$ cat config.mk
export PLATFORM = ihp-sg13g2
export DESIGN_NAME = ser_deframer_flat
export DESIGN_NICKNAME = d
export VERILOG_FILES = /design/src/rtl/ser_deframer_pkg.sv /design/src/rtl/ser_deframer_if.sv /design/src/rtl/ser_deframer_fifo.sv /design/src/rtl/ser_deframer.sv /design/src/flat_wrapper.sv
export SDC_FILE = /design/constraint.sdc
export NUM_CORES = 1
export LEC_CHECK = 0
export ABC_AREA = 1
export BUFFER_PORTS_ARGS = -buffer_cell sg13g2_buf_2
export CAP_MARGIN = 20
export CORE_MARGIN = 30
export CORE_UTILIZATION = 41
export CTS_CLUSTER_SIZE = 6
export DETAILED_ROUTE_END_ITERATION = 10
export GPL_TIMING_DRIVEN = 0
export HOLD_SLACK_MARGIN = 0.03
export PLACE_DENSITY = 0.6
export SETUP_SLACK_MARGIN = 0.2
export SLEW_MARGIN = 0
export SYNTH_ARGS = -nofsm -noshare
export SYNTH_HDL_FRONTEND = slang
export SYNTH_SLANG_ARGS = --single-unit
$ cat constraint.sdc
create_clock -name sclk -period 1.4 [get_ports sclk]
set_clock_uncertainty 0.15 [all_clocks]
set_input_delay 0.28 -clock sclk [delete_from_list [all_inputs] [get_ports sclk]]
set_output_delay 0.28 -clock sclk [all_outputs]
set_load 0.02 [all_outputs]
$ cat src/rtl/ser_deframer_pkg.sv
// ---------------------------------------------------------------------------
// audionet_pkg
// Shared definitions for the AudioNet receive deframer slice: default link
// geometry, the sync FSM state type and a width helper for counters and
// pointers.
// ---------------------------------------------------------------------------
package audionet_pkg;

  localparam int AN_WORD_W     = 16;
  localparam int AN_FRAME_BITS = 256;
  localparam int AN_FIFO_DEPTH = 4;

  typedef enum logic {
    HUNT   = 1'b0,
    LOCKED = 1'b1
  } sync_state_t;

  // Number of bits needed to index 0..n-1 (never less than one bit).
  function automatic int anCntWidth(input int n);
    return (n > 1) ? $clog2(n) : 1;
  endfunction

endpackage

$ cat src/rtl/ser_deframer_if.sv
// ---------------------------------------------------------------------------
// ser_deframer_if
// Word delivery channel between the deframer and the downstream sample logic.
//   word_data  : head word of the deframer FIFO
//   word_first : head word is word 0 of its frame
//   word_valid : FIFO holds at least one word
//   word_ready : consumer takes the head word this cycle
// master = deframer side, slave = consumer side.
// ---------------------------------------------------------------------------
interface ser_deframer_if import audionet_pkg::*; #(
  parameter int WORD_W = AN_WORD_W
) ();

  logic [WORD_W-1:0] word_data;
  logic              word_first;
  logic              word_valid;
  logic              word_ready;

  modport master (
    output word_data,
    output word_first,
    output word_valid,
    input  word_ready
  );

  modport slave (
    input  word_data,
    input  word_first,
    input  word_valid,
    output word_ready
  );

endinterface

$ cat src/rtl/ser_deframer_fifo.sv
// ---------------------------------------------------------------------------
// an_word_fifo
// Show-ahead FIFO for assembled words (data plus first-of-frame flag).
//   sclk, rstn   : clock, asynchronous active-low reset
//   i_push       : write i_pushData (ignored when full unless a pop happens)
//   i_pop        : consume the head entry (ignored when empty)
//   o_headData   : head entry, taken straight from the storage registers
//   o_full       : DEPTH entries held
//   o_empty      : no entries held
// DEPTH must be a power of two so the pointers wrap by overflowing.
// ---------------------------------------------------------------------------
module an_word_fifo import audionet_pkg::*; #(
  parameter int DATA_W = AN_WORD_W + 1,
  parameter int DEPTH  = AN_FIFO_DEPTH
) (
  input  logic              sclk,
  input  logic              rstn,
  input  logic              i_push,
  input  logic [DATA_W-1:0] i_pushData,
  input  logic              i_pop,
  output logic [DATA_W-1:0] o_headData,
  output logic              o_full,
  output logic              o_empty
);

  localparam int PTR_W = anCntWidth(DEPTH);

  logic [DATA_W-1:0] r_mem [DEPTH];
  logic [PTR_W-1:0]  r_wrPtr;
  logic [PTR_W-1:0]  r_rdPtr;
  logic [PTR_W:0]    r_count;
  logic              w_pushOk;
  logic              w_popOk;

  assign o_full     = (r_count == (PTR_W+1)'(DEPTH));
  assign o_empty    = (r_count == '0);
  assign o_headData = r_mem[r_rdPtr];

  // A pop frees a slot on the same edge, so a full FIFO still accepts a push
  // when it is also being popped. Popping an empty FIFO does nothing.
  assign w_popOk  = i_pop && !o_empty;
  assign w_pushOk = i_push && (!o_full || w_popOk);

  always_ff @(posedge sclk or negedge rstn) begin
    if (!rstn) begin
      for (int i = 0; i < DEPTH; i++) begin
        r_mem[i] <= '0;
      end
      r_wrPtr <= '0;
      r_rdPtr <= '0;
      r_count <= '0;
    end else begin
      if (w_pushOk) begin
        r_mem[r_wrPtr] <= i_pushData;
        r_wrPtr        <= r_wrPtr + PTR_W'(1);
      end
      if (w_popOk) begin
        r_rdPtr <= r_rdPtr + PTR_W'(1);
      end
      case ({w_pushOk, w_popOk})
        2'b10:   r_count <= r_count + (PTR_W+1)'(1);
        2'b01:   r_count <= r_count - (PTR_W+1)'(1);
        default: r_count <= r_count;
      endcase
    end
  end

endmodule

$ cat src/rtl/ser_deframer.sv
// ---------------------------------------------------------------------------
// ser_deframer
// Receive-side deframer for the AudioNet serial link. Locks to the frame sync,
// assembles MSB-first words and hands them out through a small FIFO.
//   sclk, rstn : bit clock, asynchronous active-low reset
//   enable     : sample qualifier for sdata/sfs
//   sdata, sfs : serial bit and frame sync (sync marks bit 0 of a frame)
//   wordBus    : word_data/word_first/word_valid/word_ready channel
//   locked     : frame alignment established
//   sync_err   : one-cycle pulse on a missing or early sync
//   overflow   : sticky, a word was dropped on a full FIFO; ovf_clr clears it
// WORD_W must be at least 2 and divide FRAME_BITS.
// ---------------------------------------------------------------------------
module ser_deframer import audionet_pkg::*; #(
  parameter int WORD_W     = AN_WORD_W,
  parameter int FRAME_BITS = AN_FRAME_BITS,
  parameter int FIFO_DEPTH = AN_FIFO_DEPTH
) (
  input  logic                  sclk,
  input  logic                  rstn,
  input  logic                  enable,
  input  logic                  sdata,
  input  logic                  sfs,
  ser_deframer_if.master        wordBus,
  output logic                  locked,
  output logic                  sync_err,
  output logic                  overflow,
  input  logic                  ovf_clr
);

  localparam int BCNT_W = anCntWidth(FRAME_BITS);

  sync_state_t       r_state;
  sync_state_t       w_nextState;
  logic [BCNT_W-1:0] r_bitCnt;
  logic [WORD_W-2:0] r_shift;
  logic              r_syncErr;
  logic              r_overflow;

  logic              w_take;
  logic [BCNT_W-1:0] w_bitIdx;
  logic              w_syncErr;
  logic [WORD_W-1:0] w_word;
  logic              w_push;
  logic              w_pushFirst;
  logic              w_full;
  logic              w_empty;
  logic              w_drop;
  logic [WORD_W:0]   w_head;

  // Next state plus which frame position the current bit occupies. A sync
  // always forces position 0, which covers both the initial lock and the
  // early-sync realignment; a missing sync discards the bit.
  always_comb begin
    w_nextState = r_state;
    w_take      = 1'b0;
    w_bitIdx    = r_bitCnt;
    w_syncErr   = 1'b0;
    if (enable) begin
      case (r_state)
        HUNT: begin
          if (sfs) begin
            w_nextState = LOCKED;
            w_take      = 1'b1;
            w_bitIdx    = '0;
          end
        end
        LOCKED: begin
          if (sfs) begin
            w_take    = 1'b1;
            w_bitIdx  = '0;
            w_syncErr = (r_bitCnt != '0);
          end else if (r_bitCnt == '0) begin
            w_nextState = HUNT;
            w_syncErr   = 1'b1;
          end else begin
            w_take = 1'b1;
          end
        end
        default: w_nextState = HUNT;
      endcase
    end
  end

  always_ff @(posedge sclk or negedge rstn) begin
    if (!rstn) begin
      r_state <= HUNT;
    end else begin
      r_state <= w_nextState;
    end
  end

  // The shift register keeps only the WORD_W-1 most recent bits; the
  // incoming bit completes the word combinationally so it is pushed on the
  // same edge it is sampled. Stale bits from a discarded partial word are
  // shifted out before the next word completes.
  assign w_word      = {r_shift, sdata};
  assign w_push      = w_take && ((int'(w_bitIdx) % WORD_W) == (WORD_W - 1));
  assign w_pushFirst = (int'(w_bitIdx) < WORD_W);

  always_ff @(posedge sclk or negedge rstn) begin
    if (!rstn) begin
      r_bitCnt  <= '0;
      r_shift   <= '0;
      r_syncErr <= 1'b0;
    end else begin
      r_syncErr <= w_syncErr;
      if (w_take) begin
        r_shift  <= w_word[WORD_W-2:0];
        r_bitCnt <= (w_bitIdx == BCNT_W'(FRAME_BITS - 1)) ? '0 : w_bitIdx + BCNT_W'(1);
      end
    end
  end

  // A drop is a push that the FIFO refuses: full and not popped this edge.
  assign w_drop = w_push && w_full && !(wordBus.word_ready && !w_empty);

  always_ff @(posedge sclk or negedge rstn) begin
    if (!rstn) begin
      r_overflow <= 1'b0;
    end else if (w_drop) begin
      r_overflow <= 1'b1;
    end else if (ovf_clr) begin
      r_overflow <= 1'b0;
    end
  end

  an_word_fifo #(
    .DATA_W (WORD_W + 1),
    .DEPTH  (FIFO_DEPTH)
  ) u_fifo (
    .sclk       (sclk),
    .rstn       (rstn),
    .i_push     (w_push),
    .i_pushData ({w_pushFirst, w_word}),
    .i_pop      (wordBus.word_ready),
    .o_headData (w_head),
    .o_full     (w_full),
    .o_empty    (w_empty)
  );

  assign wordBus.word_valid = !w_empty;
  assign wordBus.word_first = w_head[WORD_W];
  assign wordBus.word_data  = w_head[WORD_W-1:0];

  assign locked   = (r_state == LOCKED);
  assign sync_err = r_syncErr;
  assign overflow = r_overflow;

endmodule
$ cat src/flat_wrapper.sv
// flat-port wrapper written by rule: the top's interface ports become plain ports
module ser_deframer_flat import audionet_pkg::*;
#(
  parameter int WORD_W     = AN_WORD_W,
  parameter int FRAME_BITS = AN_FRAME_BITS,
  parameter int FIFO_DEPTH = AN_FIFO_DEPTH
)
  (sclk, rstn, enable, sdata, sfs, locked, sync_err, overflow, ovf_clr, wordBus_word_data, wordBus_word_first, wordBus_word_valid, wordBus_word_ready);
  ser_deframer_if #(.WORD_W(WORD_W)) wordBus_i ();
  input  logic sclk;
  input  logic rstn;
  input  logic enable;
  input  logic sdata;
  input  logic sfs;
  output logic locked;
  output logic sync_err;
  output logic overflow;
  input  logic ovf_clr;
  output wire logic [$bits(wordBus_i.word_data)-1:0] wordBus_word_data;
  output wire logic [$bits(wordBus_i.word_first)-1:0] wordBus_word_first;
  output wire logic [$bits(wordBus_i.word_valid)-1:0] wordBus_word_valid;
  input wire logic [$bits(wordBus_i.word_ready)-1:0] wordBus_word_ready;
  assign wordBus_word_data = wordBus_i.word_data;
  assign wordBus_word_first = wordBus_i.word_first;
  assign wordBus_word_valid = wordBus_i.word_valid;
  assign wordBus_i.word_ready = wordBus_word_ready;
  ser_deframer #(.WORD_W(WORD_W), .FRAME_BITS(FRAME_BITS), .FIFO_DEPTH(FIFO_DEPTH)) u_core (.sclk(sclk), .rstn(rstn), .enable(enable), .sdata(sdata), .sfs(sfs), .wordBus(wordBus_i), .locked(locked), .sync_err(sync_err), .overflow(overflow), .ovf_clr(ovf_clr));
endmodule
# == Word level (Yosys, flattened, before mapping) ==
# Index checks and enable logic that the tools add are counted.
# classes
addsub,5
n_lt_le_gt_ge,4
n_eq_ne,5
muxes,21
bitwise,3
reduce_logical,15
# ops
cell,count
$bwmux 68,1
$mux 17,3
$bmux 17 s2,1
$demux 17 s2,1
$mux 8,3
$mux 1,10
$add 8x1->8 const B,1
$eq 8x8->1 const B,1
$logic_not 8->1,1
$lt 8x5->1 const B,1
$reduce_bool 8->1,1
$ge 3x3->1 const B,2
$logic_and 1x1->1,6
$not 2->3,2
$pmux 3 s2,1
$add 2x1->2 const B,2
$eq 4x1->1 const B,1
$reduce_bool 2->1,2
$add 3x1->3 const B,1
$eq 3x3->1 const B,1
$logic_not 1->1,3
$logic_not 3->1,1
$lt 3x1->1 const B,1
$sub 3x1->3 const B,1
5 further kinds,5
# totals
regBits,101
input_bits,7
output_inout_bits,21
wordCells,65

# == Longest topological paths before layout ==
# Gate-level depths: netlist of the first run.
# logic_depth
ltp_word,9
ltp_mapped,11
depth_no_buf,10

# == Modules after synthesis ==
# A second synthesis of the first run with hierarchy kept.
# hier_totals
cells_unflattened,510
hier_area_um2,8561.5
# modules_own_cells
module,instances,cells_per_inst,area_each_um2,seq_area_each_um2
an_word_fifo,1,381,6326.2,3674.2
ser_deframer,1,129,2235.3,1273.7

# == Worst setup path after synthesis of the first run ==
# Ideal clock, no wire load.
# synth_timing
kind,input port to flip-flop
startpoint,input port sfs
endpoint,register u_core.u_fifo.r_mem[24] (netlist bit)
setup_ns,0.120
t_arrival_ns,1.215
t_required_ns,1.130
setup_slack_ns,-0.086
stages,10
n_path_buf,1
cell_sequence,nand2_2 -> nand2_2 -> nor3_2 -> nand3_1 -> inv_2 -> nand2b_2 -> nor2_2 -> buf_8 -> nor2_2 -> a21oi_2
# synth_via
elab_chain_len,5
elab_cells_between_ends,9
classes_between,eq/ne: 1; mux: 6; reduce/logical: 2
# synth_lines
item,line_no,text
start: declaration,flat_wrapper.sv:14,input logic sfs;
$mux 8 (tied with other cells),"ser_deframer.sv:62, ser_deframer.sv:69",
$mux 8 / $pmux 1 s2 (equally long branches),"ser_deframer.sv:59, ser_deframer.sv:60",
$eq 4x1->1 / $mux 1 (equally long branches),"ser_deframer.sv:98, ser_deframer.sv:59",
$logic_and 1x1->1 (*),ser_deframer.sv:98,assign w_push = w_take && ((int'(w_bitIdx) % WORD_W) == (WORD_W - 1));
$logic_and 1x1->1 (*),ser_deframer_fifo.sv:42,assign w_pushOk = i_push && (!o_full || w_popOk);
end signal: indexed assignment,ser_deframer_fifo.sv:54,r_mem[r_wrPtr] <= i_pushData;
end: declaration,ser_deframer_fifo.sv:28,logic [DATA_W-1:0] r_mem [DEPTH];
# Every way passes the cells marked *; elsewhere a longest branch is shown, timed or not.
# A chain may end at the register's enable or synchronous reset.

# == Worst setup path after layout of the first run ==
# layout_timing
startpoint,register u_core.r_state (netlist: u_core.locked)
endpoint,register u_core.r_syncErr (netlist: u_core.sync_err)
# layout_via
elab_chain_len,2
# layout_lines
item,line_no,text
start: declaration,ser_deframer.sv:33,sync_state_t r_state;
start signal: assignment,ser_deframer.sv:89,r_state <= w_nextState;
$mux 1,ser_deframer.sv:60,case (r_state)
$mux 1,ser_deframer.sv:59,if (enable) begin
via u_core.w_syncErr,ser_deframer.sv:42,logic w_syncErr;
end signal: assignment,ser_deframer.sv:107,r_syncErr <= w_syncErr;
end: declaration,ser_deframer.sv:37,logic r_syncErr;
# The timed path passes the listed nets, and every way through them passes these cells.

==> results.sh, run 1 <==
export IMPL_finalPower_uw=11300
export IMPL_clock_latency_ns=0.30
export IMPL_wl_um=24900
export IMPL_drtIter0Drc=415
export IMPL_crit_type="flip-flop to flip-flop"
export IMPL_required_ns=1.43
export IMPL_route_detailed_drc=0
export IMPL_finish_utilization_pct=68.2
export IMPL_hold_path_class="input pin to flip-flop"
export IMPL_vias_per_cell=6.56
export IMPL_avgSynthCellArea_um2=17.8
export IMPL_hold_depth=3
export IMPL_tapCellCount=0
export IMPL_slowest_delay_ns=0.19
export IMPL_numPortBuffers=27
export IMPL_hold_violations=0
export IMPL_cp_start_kind="flip-flop"
export IMPL_worstSetupEndpointType="flip-flop"
export IMPL_first_pass_iters=7
export IMPL_min_from="sfs"
export IMPL_nets=711
export IMPL_pre_cts_slack_ns=-0.823
export IMPL_slowest_stage="dfrbpq_2"
export IMPL_dieArea_um2=41700
export IMPL_start_util_pct=41.3
export IMPL_crit_family="buffers and inverters"
export IMPL_cts_max_level=4
export IMPL_syn_to_final_growth_pct=64.9
export IMPL_grt_pass1_vias=4408
export IMPL_use_metal2_pct=19.6
export IMPL_path_buf_inv=16
export IMPL_max_freq_ghz=0.606
export IMPL_grt_max_degree=17
export IMPL_status="complete, but fails checks"
export IMPL_synth_top_area_cell="dfrbpq_1"
export IMPL_critPathArrivalTime_ns=1.68
export IMPL_drive_above_1_share_pct=52.9
export IMPL_fp_row_count=38
export IMPL_io_pins=28
export IMPL_dp_hpwl_um=13200
export IMPL_r2r_cells=19
export IMPL_setup_violations_final=98
export IMPL_synth_area_um2=8520
export IMPL_path_clk_slew_ns=0.03
export IMPL_layout_commonest_cell="a21oi_2"
export IMPL_synth_seq_cells=101
export IMPL_gr_usage_all_layers_pct=7.17
export IMPL_syn_inst=480
export IMPL_synth_nets=487
export IMPL_tightest_slew_ns=0.301
export IMPL_die_h_um=204
export IMPL_clkSinkCount=101
export IMPL_synth_cell_types=25
export IMPL_slew_headroom_pct=88.0
export IMPL_ant_nets=0
export IMPL_power_leakage_uw=0.598
export IMPL_crit_chain="nand2_2 > inv_2 > buf_1 > buf_1 > buf_1 > buf_1 > buf_1 > buf_1 > buf_1 > buf_1 > buf_1 > buf_1 > buf_1 > buf_2 > buf_2 > buf_2 > buf_2 > o21ai_1 > a21oi_1"
export IMPL_num_fill_cells=845
export IMPL_gp_congestion=0.487
export IMPL_clk_path_buf_depth=2
export IMPL_cts_tree="done"
export IMPL_synth_top_cell_area_share_pct=58.1
export IMPL_grt_antenna_before_repair=0
export IMPL_coreArea_um2=20600
export IMPL_grtUsagemetal3_pct=9.93
export IMPL_antenna_cells=0
export IMPL_rsz0062_at_grt="true"
export IMPL_violations="max-fanout violations, negative setup slack"
export IMPL_timing_final_ws_setup_ns=-0.250
export IMPL_dr_total_vias=4674
export IMPL_cts_root_buf="buf_8"
export IMPL_drv_fanout=1
export IMPL_rrSetupSlack_ns=-0.25
export IMPL_grt_pass1_wl_um=33200
export IMPL_finalCriticalPeriod_ns=1.65
export IMPL_layout_common_cells="a21oi_2 (91), dfrbpq_1 (89), buf_1 (88), nor2_2 (73), buf_16 (66)"
export IMPL_die_w_um=204
export IMPL_cts_buffers=17
export IMPL_cpMostUsedCell="buf_1"
export IMPL_worst_path_stages=19
export IMPL_busiest_layer="Metal2"
export IMPL_reg2reg_to="u_core.sync_err"
export IMPL_max_cap_viol_count=0
export IMPL_grt_ovfl_total=0
export IMPL_seq_area_frac_synth_pct=58.1
export IMPL_ys_warn_count=1
export IMPL_path_max_fanout=2
export IMPL_fin_crit_sh_pct=118
export IMPL_routedWlPerCell_um=34.9
export IMPL_power_density_nw_per_um2=804
export IMPL_critPathLaunch="u_core.locked"
export IMPL_crit_reg2reg_launch="u_core.locked"
export IMPL_peakVddDrop_mv=13.6
export IMPL_min_delay_worst_endpoint="u_core.sync_err"
export IMPL_slew_viol_final=0
export IMPL_synth_area_top_cells="dfrbpq_1 (58%), a21oi_1 (8.6%), nand2_1 (5.6%)"
export IMPL_metal4_usage_pct=0.263
-- synth_stat cells (all sizes together) --
master  count
a21oi     106
a22oi      19
and3        1
buf        25
dfrbpq    101
inv        28
nand2      70
nand2b      4
nand3       3
nand3b      1
nand4       1
nor2       85
nor2b       4
nor3        2
o21ai      21
xnor2       8
xor2        1
-- per-stage QoR --
| stage | hold WS [ns] | TNS (ns) | instance area (µm²) | std cells |
|---|---|---|---|---|
| after global routing | 0.0598 | -19.18 | 14100 | 713 |
| final | 0.0711 | -8.72 | 14100 | 713 |
| after floorplan | 0.118 | -5.11 | 8700 | 480 |
| after CTS | 0.0497 | -3.22 | 12600 | 680 |
| after global placement | 0.128 | -84.94 | 8950 | 507 |
| after detailed placement | 0.131 | -59.21 | 9270 | 551 |
-- per-layer routing --
metal	vias up	wire, µm	share of wire, %
Metal5	-	0	0
Metal4	0	1690	6.8
Metal3	247	9210	37
Metal2	2278	14000	56
Metal1	2149	-	-
-- flip-flops by register name (all words and copies together), names as in the netlist --
signal,cells
u_core.u_fifo.r_mem,68
u_core.r_shift,15
u_core.r_bitCnt,8
u_core.u_fifo.r_count,3
u_core.u_fifo.r_rdPtr,2
u_core.u_fifo.r_wrPtr,2
u_core.locked,1
u_core.overflow,1
u_core.sync_err,1
-- power by group --
part,switching [µW],internal (µW)
Combinational,1920,2250
Sequential,141,4320
Clock,924,1740
-- how the worst max path moves through the flow --
stage	end	slack, ns
2_1_floorplan	u_core.u_fifo.r_mem[24]	-0.09
3_3_place_gp	u_core.u_fifo.r_mem[20]	-0.56
3_5_place_dp	u_core.u_fifo.r_mem[28]	-0.82
4_1_cts	wordBus_word_data[14]	-0.21
5_1_grt	u_core.sync_err	-0.38
6_report	u_core.sync_err	-0.25
-- area by class of cell --
cell class	count	area, µm²	share of cell area, %
Buffer	25	880	6.26
Clock buffer	17	749	5.33
Clock inverter	11	59.9	0.426
Inverter	28	203	1.45
Multi-Input combinational cell	326	3680	26.2
Sequential cell	101	4970	35.4
Timing Repair Buffer	205	3510	25.0
-- cells by family (layout without fill, tap and decap cells) --
logic type	count (synthesis)	in the layout	synth area share, %
AO/OA/AOI/OAI	146	146	17.5
XOR/XNOR	9	9	1.53
buffers and inverters	53	286	6.24
flip-flops	101	101	58.1
AND/OR/NAND/NOR	171	171	16.6
-- worst register-to-register path, stage delays in order, from the launching register on --
cell and delay (ns):
dfrbpq_2 0.19, nand2_2 0.06, inv_2 0.04, buf_1 0.07, buf_1 0.07, buf_1 0.06
buf_1 0.06, buf_1 0.06, buf_1 0.07, buf_1 0.06, buf_1 0.06, buf_1 0.07
buf_1 0.06, buf_1 0.06, buf_2 0.07, buf_2 0.07, buf_2 0.07, buf_2 0.07
o21ai_1 0.05, a21oi_1 0.06
-- what timing repair did --
| item | CTS | global route |
|---|---|---|
| endpoints found under the setup margin | 113 | 114 |
| cloned | 0 | 0 |
| pin swaps | 24 | 42 |
| resized for setup | 221 | 129 |
| hold endpoints to repair | 3 | 0 |
| hold buffers | 3 | 0 |
| setup buffers | 98 | 33 |
Note: power is estimated with default switching activity, not from simulation.
==> run 2: changes to the inputs <==
==> constraint.sdc (replaced) <==
create_clock -name sclk -period 1.4 [get_ports sclk]
set_clock_uncertainty 0.15 [all_clocks]
set_input_delay 0.07 -clock sclk [delete_from_list [all_inputs] [get_ports sclk]]
set_output_delay 0.07 -clock sclk [all_outputs]
set_load 0.02 [all_outputs]
==> results.sh, run 2 (same netlist as run 1, synthesis figures left out) <==
export IMPL_min_from="sfs"
export IMPL_dieArea_um2=41700
export IMPL_hold_depth=5
export IMPL_clkSinkCount=101
export IMPL_p_sw_uw=2870
export IMPL_seqPwrFrac_pct=40.9
export IMPL_min_delay_worst_endpoint="u_core.r_bitCnt[1]"
export IMPL_path_max_fanout=8
export IMPL_syn_to_final_growth_pct=58.7
export IMPL_violations="max-fanout violations, negative setup slack"
export IMPL_grt_pass1_vias=4404
export IMPL_required_ns=1.43
export IMPL_slowest_stage="dlygate4sd3_1"
export IMPL_cp_start_kind="input pin"
export IMPL_worst_path_stages=15
export IMPL_slew_headroom_pct=87.6
export IMPL_critPathLaunch="enable"
export IMPL_die_w_um=204
export IMPL_fin_crit_sh_pct=113
export IMPL_final_seq_area_um2=4960
export IMPL_routedWlPerCell_um=35.0
export IMPL_numPortBuffers=27
export IMPL_route_detailed_drc=0
export IMPL_pre_cts_slack_ns=-0.643
export IMPL_num_fill_cells=862
export IMPL_dr_total_vias=4546
export IMPL_r2r_cells=12
export IMPL_layout_commonest_cell="dfrbpq_1"
export IMPL_vias_per_cell=6.57
export IMPL_slew_viol_final=0
export IMPL_gp_congestion=0.490
export IMPL_largest_reg_flops=68
export IMPL_tapCellCount=0
export IMPL_drtIter0Drc=328
export IMPL_timing_final_ws_setup_ns=-0.186
export IMPL_power_leakage_uw=0.623
export IMPL_slowest_delay_ns=0.39
export IMPL_grt_antenna_before_repair=0
export IMPL_antenna_cells=0
export IMPL_p_int_uw=8010
export IMPL_ant_nets=0
export IMPL_hold_violations=0
export IMPL_gr_usage_all_layers_pct=7.32
export IMPL_critPathArrivalTime_ns=1.61
export IMPL_wl_um=24200
export IMPL_max_freq_ghz=0.631
export IMPL_cts_tree="done"
export IMPL_power_density_nw_per_um2=804
export IMPL_tns_ns=-8.16
export IMPL_path_clk_slew_ns=0.03
export IMPL_path_buf_inv=8
export IMPL_tightest_slew_ns=0.311
export IMPL_grt_ovfl_total=0
export IMPL_cts_buffers=17
export IMPL_clock_latency_ns=0.30
export IMPL_drive_above_1_share_pct=49.0
export IMPL_status="complete, but fails checks"
export IMPL_power_frac_clock_pct=24.7
export IMPL_nets=686
export IMPL_clk_path_buf_depth=2
export IMPL_crit_type="input pin to flip-flop"
export IMPL_top_register="u_core.u_fifo.r_mem"
export IMPL_netSwitchingFraction_pct=26.4
export IMPL_crit_reg2reg_launch="u_core.r_bitCnt[1]"
export IMPL_rsz0062_at_grt="true"
export IMPL_cts_max_level=4
export IMPL_largestRegisters="u_core.u_fifo.r_mem (68), u_core.r_shift (15), u_core.r_bitCnt (8)"
export IMPL_crit_family="buffers and inverters"
export IMPL_hold_ws_ns=0.0351
export IMPL_worstSetupEndpointType="flip-flop"
export IMPL_grt_max_degree=17
export IMPL_dp_hpwl_um=13300
export IMPL_die_h_um=204
export IMPL_multi_input_area_um2=3600
export IMPL_reg2reg_to="u_core.u_fifo.r_mem[23]"
export IMPL_hold_path_class="input pin to flip-flop"
export IMPL_first_pass_iters=5
export IMPL_layout_common_cells="dfrbpq_1 (92), a21oi_2 (87), buf_1 (76), nor2_2 (64), buf_16 (60)"
export IMPL_peakVddDrop_mv=13.0
export IMPL_start_util_pct=41.3
export IMPL_coreArea_um2=20600
export IMPL_crit_chain="buf_2 > dlygate4sd3_1 > nand2_2 > inv_2 > nor2b_2 > nand3_1 > buf_4 > inv_4 > nand2b_2 > nor2_2 > buf_2 > buf_8 > buf_16 > nor2_2 > a21oi_2"
export IMPL_grt_pass1_wl_um=33900
export IMPL_finalCriticalPeriod_ns=1.59
export IMPL_power_frac_comb_pct=34.4
export IMPL_cts_root_buf="buf_8"
export IMPL_setup_violations_final=76
export IMPL_io_pins=28
export IMPL_max_cap_viol_count=0
export IMPL_rrSetupSlack_ns=-0.15
export IMPL_fp_row_count=38
export IMPL_drv_fanout=1
==> run 2: metal layers <==
layer	vias to the layer above	routed length, µm	track usage [%]
Metal1	2102	-	-
Metal2	2198	13200	19.6
Metal3	240	9170	10.4
Metal4	6	1840	0.347
Metal5	-	32	0
==> run 2: repair_timing <==
item | in CTS | in global routing
setup buffers | 72 | 27
hold endpoints to repair | 17 | 4
gates resized for setup | 237 | 49
hold buffers | 7 | 2
pin swaps | 35 | 34
gates cloned | 0 | 0
setup endpoints to repair | 110 | 113
==> run 2: final cells by class <==
cell class | count | area share, %
Clock buffer | 21 | 5.76
Buffer | 25 | 6.24
Inverter | 28 | 1.50
Timing Repair Buffer | 180 | 22.7
Clock inverter | 11 | 0.443
Sequential cell | 101 | 36.7
Multi-Input combinational cell | 326 | 26.7
==> run 2: how the worst max path moves through the flow <==
stage                                    endpoint  slack [ns]
after global placement    u_core.u_fifo.r_mem[21]       -0.36
after floorplan           u_core.u_fifo.r_mem[24]       0.003
after global routing      u_core.u_fifo.r_mem[33]       -0.22
after detailed placement  u_core.u_fifo.r_mem[31]       -0.64
after CTS                 u_core.u_fifo.r_mem[31]       -0.07
final                     u_core.u_fifo.r_mem[23]       -0.19
==> run 2: power by group through the flow <==
stage / clock (µW) / sequential, µW / combinational [µW]
finish: 2690 / 4450 / 3740
global route: 2820 / 4470 / 3940
detailed placement: 0 / 4440 / 1770
global placement: 0 / 4440 / 1640
CTS: 2680 / 4410 / 3210
floorplan: 0 / 4420 / 1000
==> run 2: through the flow <==
stage                     std cells  power [µW]  instance area [µm²]  util [%]
after floorplan                 480        5420                 8720         -
after global placement          507        6080                 8960      43.5
after detailed placement        552        6200                 9290      45.1
after CTS                       663       10300                12900      62.3
after global routing            692       11200                13500      65.6
final                           692       10900                13500      65.6
==> run 2: tightest hold or removal path: cells and delay by family <==
kind / cells / cell delay [ns]
AOI/OAI and AO/OA: 1 / 0.10
and+or+nand+nor: 3 / 0.22
buffers and inverters: 1 / 0.06
